File: src/rtl/mips_core_pkg.sv
// Shared types for the rename-stage physical register allocator.
// Default geometry, tag/checkpoint types and allocator FSM states.
package mips_core_pkg;

    localparam int DEF_NUM_ARCH_REGS = 32;
    localparam int DEF_NUM_PHYS_REGS = 64;
    localparam int DEF_NUM_CKPT      = 4;
    localparam int DEF_TAG_W         = $clog2(DEF_NUM_PHYS_REGS);
    localparam int DEF_CKPT_W        = $clog2(DEF_NUM_CKPT);

    typedef logic [DEF_TAG_W-1:0]  PhysReg;
    typedef logic [DEF_CKPT_W-1:0] CkptId;

    typedef enum logic [1:0] {
        INIT    = 2'd0,
        RUN     = 2'd1,
        RECOVER = 2'd2
    } AllocState;

endpackage

File: src/rtl/alloc_ckpt_stack.sv
// Circular store of saved free-list head pointers, one per live branch.
// Oldest branch at rd_ptr; a mispredict truncates back to its own slot.
module alloc_ckpt_stack
    import mips_core_pkg::*;
#(
    parameter int NUM_CKPT = DEF_NUM_CKPT,
    parameter int PTR_W    = 6,
    parameter int CK_W     = $clog2(NUM_CKPT)
) (
    input  logic            clk,
    input  logic            rst_n,
    input  logic            push,
    input  logic [PTR_W-1:0] push_head,
    input  logic            pop,
    input  logic            trunc,
    input  logic [CK_W-1:0] trunc_id,
    input  logic [CK_W-1:0] query_id,
    output logic            query_live,
    output logic [PTR_W-1:0] query_head,
    output logic [CK_W-1:0] rd_ptr,
    output logic [CK_W-1:0] wr_ptr,
    output logic [CK_W:0]   count,
    output logic            full
);

    logic [PTR_W-1:0] slot_q [NUM_CKPT];
    logic [CK_W-1:0]  rd_q;
    logic [CK_W-1:0]  wr_q;
    logic [CK_W:0]    cnt_q;
    logic [CK_W-1:0]  q_off;
    logic [CK_W-1:0]  t_off;

    assign q_off      = query_id - rd_q;
    assign t_off      = trunc_id - rd_q;
    assign query_live = {1'b0, q_off} < cnt_q;
    assign query_head = slot_q[query_id];
    assign rd_ptr     = rd_q;
    assign wr_ptr     = wr_q;
    assign count      = cnt_q;
    assign full       = cnt_q == (CK_W+1)'(NUM_CKPT);

    always_ff @(posedge clk or negedge rst_n) begin
        if (!rst_n) begin
            rd_q  <= '0;
            wr_q  <= '0;
            cnt_q <= '0;
        end else if (trunc) begin
            // the mispredicted branch's own slot is discarded too
            wr_q  <= trunc_id;
            cnt_q <= {1'b0, t_off};
            if (pop) rd_q <= rd_q + 1'b1;
        end else begin
            if (push) wr_q <= wr_q + 1'b1;
            if (pop)  rd_q <= rd_q + 1'b1;
            cnt_q <= cnt_q + (CK_W+1)'(push) - (CK_W+1)'(pop);
        end
    end

    always_ff @(posedge clk) begin
        if (push) slot_q[wr_q] <= push_head;
    end

endmodule

File: src/rtl/phys_reg_alloc_ctrl.sv
// Rename-stage free list of physical tags with branch checkpoint/rollback.
// Rollback only moves head: squashed tags are still in their slots.
module phys_reg_alloc_ctrl
    import mips_core_pkg::*;
#(
    parameter int NUM_ARCH_REGS = DEF_NUM_ARCH_REGS,
    parameter int NUM_PHYS_REGS = DEF_NUM_PHYS_REGS,
    parameter int NUM_CKPT      = DEF_NUM_CKPT,
    parameter int TAG_W         = $clog2(NUM_PHYS_REGS)
) (
    input  logic                       clk,
    input  logic                       rst_n,
    input  logic                       alloc_req,
    output logic                       alloc_gnt,
    output logic [TAG_W-1:0]           alloc_tag,
    input  logic                       free_req,
    input  logic [TAG_W-1:0]           free_tag,
    output logic                       free_ack,
    input  logic                       ckpt_req,
    output logic                       ckpt_gnt,
    output logic [$clog2(NUM_CKPT)-1:0] ckpt_id,
    input  logic                       resolve_valid,
    input  logic [$clog2(NUM_CKPT)-1:0] resolve_id,
    input  logic                       resolve_mispredict,
    output logic                       ready,
    output logic [$clog2(NUM_PHYS_REGS-NUM_ARCH_REGS):0] free_count,
    output logic                       ckpt_full,
    output logic                       err
);

    localparam int FL_DEPTH = NUM_PHYS_REGS - NUM_ARCH_REGS;
    localparam int IDX_W    = $clog2(FL_DEPTH);
    localparam int PTR_W    = IDX_W + 1;
    localparam int CK_W     = $clog2(NUM_CKPT);

    AllocState        state_q;
    AllocState        state_d;
    logic [PTR_W-1:0] head_q;
    logic [PTR_W-1:0] tail_q;
    logic [PTR_W-1:0] init_ctr_q;
    logic             err_q;
    logic [TAG_W-1:0] fl_ram [FL_DEPTH];

    logic             active;
    logic             fl_full;
    logic             mispredict_now;
    logic             res_ok;
    logic             res_bad;
    logic             mp_ok;
    logic             mp_bad;
    logic             free_bad;
    logic             fl_we;
    logic [TAG_W-1:0] fl_wdata;

    logic [CK_W-1:0]  ck_rd_ptr;
    logic [CK_W-1:0]  ck_wr_ptr;
    logic [CK_W:0]    ck_count;
    logic             ck_live;
    logic [PTR_W-1:0] ck_head;
    logic [PTR_W-1:0] push_head;

    assign free_count     = tail_q - head_q;
    assign fl_full        = free_count == PTR_W'(FL_DEPTH);
    assign active         = (state_q == RUN) || (state_q == RECOVER);
    assign mispredict_now = resolve_valid && resolve_mispredict;

    // a correct resolve must retire the oldest live checkpoint
    assign res_ok   = active && resolve_valid && !resolve_mispredict
                   && resolve_id == ck_rd_ptr && ck_count != '0;
    assign res_bad  = active && resolve_valid && !resolve_mispredict && !res_ok;
    assign mp_ok    = active && mispredict_now && ck_live;
    assign mp_bad   = active && mispredict_now && !ck_live;
    assign free_bad = active && free_req && fl_full;

    assign push_head = head_q + PTR_W'(alloc_gnt);
    assign ckpt_id   = ck_wr_ptr;
    assign alloc_tag = fl_ram[head_q[IDX_W-1:0]];
    assign err       = err_q;

    always_ff @(posedge clk or negedge rst_n) begin
        if (!rst_n) state_q <= INIT;
        else        state_q <= state_d;
    end

    always_comb begin
        state_d = state_q;
        unique case (state_q)
            INIT:    if (init_ctr_q == PTR_W'(FL_DEPTH - 1)) state_d = RUN;
            RUN:     if (mp_ok) state_d = RECOVER;
            RECOVER: state_d = mp_ok ? RECOVER : RUN;
            default: state_d = INIT;
        endcase
    end

    always_comb begin
        ready     = 1'b0;
        alloc_gnt = 1'b0;
        free_ack  = 1'b0;
        ckpt_gnt  = 1'b0;
        unique case (state_q)
            RUN: begin
                ready     = 1'b1;
                alloc_gnt = alloc_req && free_count != '0 && !mispredict_now;
                free_ack  = free_req && !fl_full;
                ckpt_gnt  = ckpt_req && !ckpt_full && !mispredict_now;
            end
            RECOVER: free_ack = free_req && !fl_full;
            default: ;
        endcase
    end

    always_ff @(posedge clk or negedge rst_n) begin
        if (!rst_n) begin
            head_q     <= '0;
            tail_q     <= '0;
            init_ctr_q <= '0;
            err_q      <= 1'b0;
        end else if (state_q == INIT) begin
            tail_q     <= tail_q + 1'b1;
            init_ctr_q <= init_ctr_q + 1'b1;
        end else begin
            if (free_ack)  tail_q <= tail_q + 1'b1;
            if (mp_ok)     head_q <= ck_head;
            else if (alloc_gnt) head_q <= head_q + 1'b1;
            if (free_bad || res_bad || mp_bad) err_q <= 1'b1;
        end
    end

    assign fl_we    = (state_q == INIT) || free_ack;
    assign fl_wdata = (state_q == INIT)
                    ? TAG_W'(NUM_ARCH_REGS) + TAG_W'(init_ctr_q)
                    : free_tag;

    always_ff @(posedge clk) begin
        if (fl_we) fl_ram[tail_q[IDX_W-1:0]] <= fl_wdata;
    end

    alloc_ckpt_stack #(
        .NUM_CKPT (NUM_CKPT),
        .PTR_W    (PTR_W),
        .CK_W     (CK_W)
    ) u_ckpt (
        .clk        (clk),
        .rst_n      (rst_n),
        .push       (ckpt_gnt),
        .push_head  (push_head),
        .pop        (res_ok),
        .trunc      (mp_ok),
        .trunc_id   (resolve_id),
        .query_id   (resolve_id),
        .query_live (ck_live),
        .query_head (ck_head),
        .rd_ptr     (ck_rd_ptr),
        .wr_ptr     (ck_wr_ptr),
        .count      (ck_count),
        .full       (ckpt_full)
    );

endmodule
File: config.mk
export PLATFORM = asap7
export DESIGN_NAME = phys_reg_alloc_ctrl
export DESIGN_NICKNAME = d
export VERILOG_FILES = /design/src/rtl/mips_core_pkg.sv /design/src/rtl/alloc_ckpt_stack.sv /design/src/rtl/phys_reg_alloc_ctrl.sv
export SDC_FILE = /design/constraint.sdc
export NUM_CORES = 1
export LEC_CHECK = 0
export ABC_AREA = 1
export BUFFER_PORTS_ARGS = -buffer_cell BUFx2_ASAP7_75t_R
export CAP_MARGIN = 30
export CORE_UTILIZATION = 60
export CORNER = BC
export CTS_CLUSTER_DIAMETER = 50
export DETAILED_ROUTE_END_ITERATION = 10
export GPL_TIMING_DRIVEN = 0
export PLACE_DENSITY = 0.8
export SETUP_SLACK_MARGIN = 40.0
export SKIP_CTS_REPAIR_TIMING = 1
export SYNTH_ARGS = -nofsm -noshare
export SYNTH_HDL_FRONTEND = slang
export SYNTH_SLANG_ARGS = --single-unit
File: constraint.sdc
# times in ps, capacitances in fF
create_clock -name clk -period 428 [get_ports clk]
set_clock_uncertainty 20 [all_clocks]
set_input_delay 21.4 -clock clk [delete_from_list [all_inputs] [get_ports clk]]
set_output_delay 21.4 -clock clk [all_outputs]
set_load 1 [all_outputs]
==> reports/results.tsv <==
metric	value	unit
run status	completed	
CTS tree	built	
Final setup viols	0	
CTS H-Tree Depth	1	
DRT iter0 DRCs	245	
Worst Path Max Fanout	10	
Initial Util	0.609	
count leader, synth	OAI21x1	
Synth top area share	0.323	
Ports	35	
Ant. Diodes	0	
Sequential Power Share	0.318	
Overall Power	5.33	mW
CTS sink cnt	244	
largest net degree at the start of global routing	29	
average size of a mapped cell	0.139	sq um
CP required	387	ps
power density over the cells	24800	nW/um^2
drt pass-1 iters	4	
Worst-path clk slew	13	ps
Worst R2R Start	head_q[1]	
Synth area leader	DFFHQNx1	
via count	13027	
Setup CP Type	reg -> out	
combinational power share	0.542	
worst r2r path cells	16	
Longest Clk Path Bufs	3	
Routability Congestion	0.603	
Final min period	380	ps
floorplan core area	320	sq um
Synthesis Warnings	1	
Worst-Skew Late Latency	77	ps
Post-synth ARST share	0.115	
Die X-Extent	20.0	microns
Static Leak	140	nW
Hold Crit Class	in -> async	
Std-Cell Rows	66	
wire per inst	2.47	microns
Post-Syn Area	195	sq um
die area	401	sq um
PnR worst setup slack	48.3	ps
Placed Cells incl. Taps	1595	
Least-Margin Pin Slew	87.9	ps
layout cell share with drive strength beyond 1	0.338	
vias per cell	7.64	
critical path capture point type	primary output	
input/output buffers	33	
fin. max-slew vios	0	
grt total ovfl	0	
Pint	3.11	mW
Synth Register Bits	244	
Slew HR	0.725	
dpl hpwl	3010	microns
Clock Power Share	0.140	
Die Height	20.0	microns
Routed WL	4220	microns
Final ANT Viol Nets	0	
Final nets	1569	
Psw	2.22	mW
Hold Fails Final Rpt	0	
final period utilization	0.887	
max-cap violation count	0	
RSZ-0062 raised after global routing	true	
Synth Instances	1403	
first-pass GRT wire length	6280	microns
Seq/Total Area, Yosys	0.377	
P&R area growth vs syn	10.1	%
vias in the first global route	11351	
startpoint types	flip-flop	
DRC viols	0	
GRT Total Usage	0.124	
Layout Cells excl Fill	1706	
Clock Tree Root	BUFx4	
main flop type after synthesis	DFFHQNx1	
sw frac	0.417	
Setup WS pre-CTS	31.7	ps
CP startpoint	head_q[1]	
arrival time worst endpoint	338	ps
Peak VDD IR	0.00635	V
Synth area leaders	DFFHQNx1 (32%), OAI21x1 (14%), NAND2x2 (8.7%)	
post-synthesis cell type count	40	
CTS Buf Count	29	
Max Fclk	2630	MHz
Post-synth top cells	OAI21x1 (233), DFFHQNx1 (216), NAND2x1 (159)	
==> worst paths after layout <==
kind	end	slack, ps
min in group clk	head_q[1]	3
min reg2reg	fl_ram[7][5]	15
max in group asynchronous	head_q[5]	332
max	free_ack	48
min	u_ckpt.count[2]	2
max reg2reg	fl_ram[20][4]	64
==> layout make-up <==
type                       instances  area, sq um
multi-input combinational        967          106
fill                            1645          106
sequential                       244         73.6
buffer                           115         12.2
clock buffer                      51         7.42
timing repair buffer              91         6.79
tap                              132         3.85
inverter                          76         3.65
tie                               28         1.22
clock inverter                     2        0.146
==> stage by stage <==
step	setup TNS [ps]	utilization	instance area [sq um]	hold slack [ps]
2_1_floorplan	0	-	196	-15.5
6_report	0	0.671	215	2.05
3_5_place_dp	0	0.632	203	14.4
3_3_place_gp	0	0.632	203	14.1
4_1_cts	-18.0	0.656	210	-64.0
5_1_grt	0	0.671	215	0.282
==> routing by layer <==
layer  vias up  global-route usage  wire, microns
M7           -                   0              0
M6           0                   0              0
M5           0              0.0176             69
M4          73              0.0215            453
M3         721               0.270           2200
M2        7314               0.289           1500
M1        4919                   -              -
==> flip-flops by register name, indices dropped and copies added (netlist names) <==
signal	count
fl_ram	192
u_ckpt.slot_q	24
head_q	6
init_ctr_q	6
tail_q	6
u_ckpt.count	3
state_q	2
u_ckpt.rd_ptr	2
u_ckpt.wr_ptr	2
err	1
==> worst max-delay path, cell delays in order, from the launching register on <==
cell         delay, ps
DFFASRHQNx1         43
BUFx6f              17
INVx3               11
BUFx6f              17
BUFx6f              16
FAx1                28
XOR2x2              33
NAND2x1              8
AOI21x1             15
NAND2x2             10
OAI21x1             17
BUFx6f              17
INVx1                6
BUFx2               14
==> power by group through the flow <==
stage	logic [mW]	clock network [mW]	registers (mW)
4_1_cts	2.80	0.748	1.70
3_5_place_dp	2.80	0	1.73
2_1_floorplan	2.38	0	1.70
5_1_grt	2.98	0.777	1.72
6_report	2.89	0.746	1.70
3_3_place_gp	2.78	0	1.72
==> placed cells by master, fill, tap and decap left out, types with 4 or more instances in the layout <==
cell	synthesis	layout
OAI21x1	233	233
DFFHQNx1	216	216
NAND2x1	159	158
AO21x1	136	136
BUFx2	52	133
NAND2x2	116	117
OA21x2	72	72
AOI21x1	67	67
INVx1	66	66
NOR2x1	58	58
BUFx6f	41	43
XOR2x2	28	28
DFFASRHQNx1	28	28
TIEHIx1	1	28
AND3x1	27	27
BUFx8	0	26
BUFx3	11	25
AND2x2	20	20
BUFx4f	1	14
OA211x2	12	12
BUFx4	9	12
NOR2x2	6	6
INVx3	3	5
XNOR2x2	4	4
AO221x1	4	4
AO32x1	4	4
==> kinds of logic after synthesis <==
group,count (synthesis),synth area share
AO/OA/AOI/OAI,538,0.300
XOR/XNOR,33,0.0272
adder cells (fa/ha/maj),2,0.00209
buffers and inverters,191,0.0796
flip-flops,244,0.377
other,1,0.000224
AND/OR/NAND/NOR,394,0.214
(Power assumes the default switching activity.)
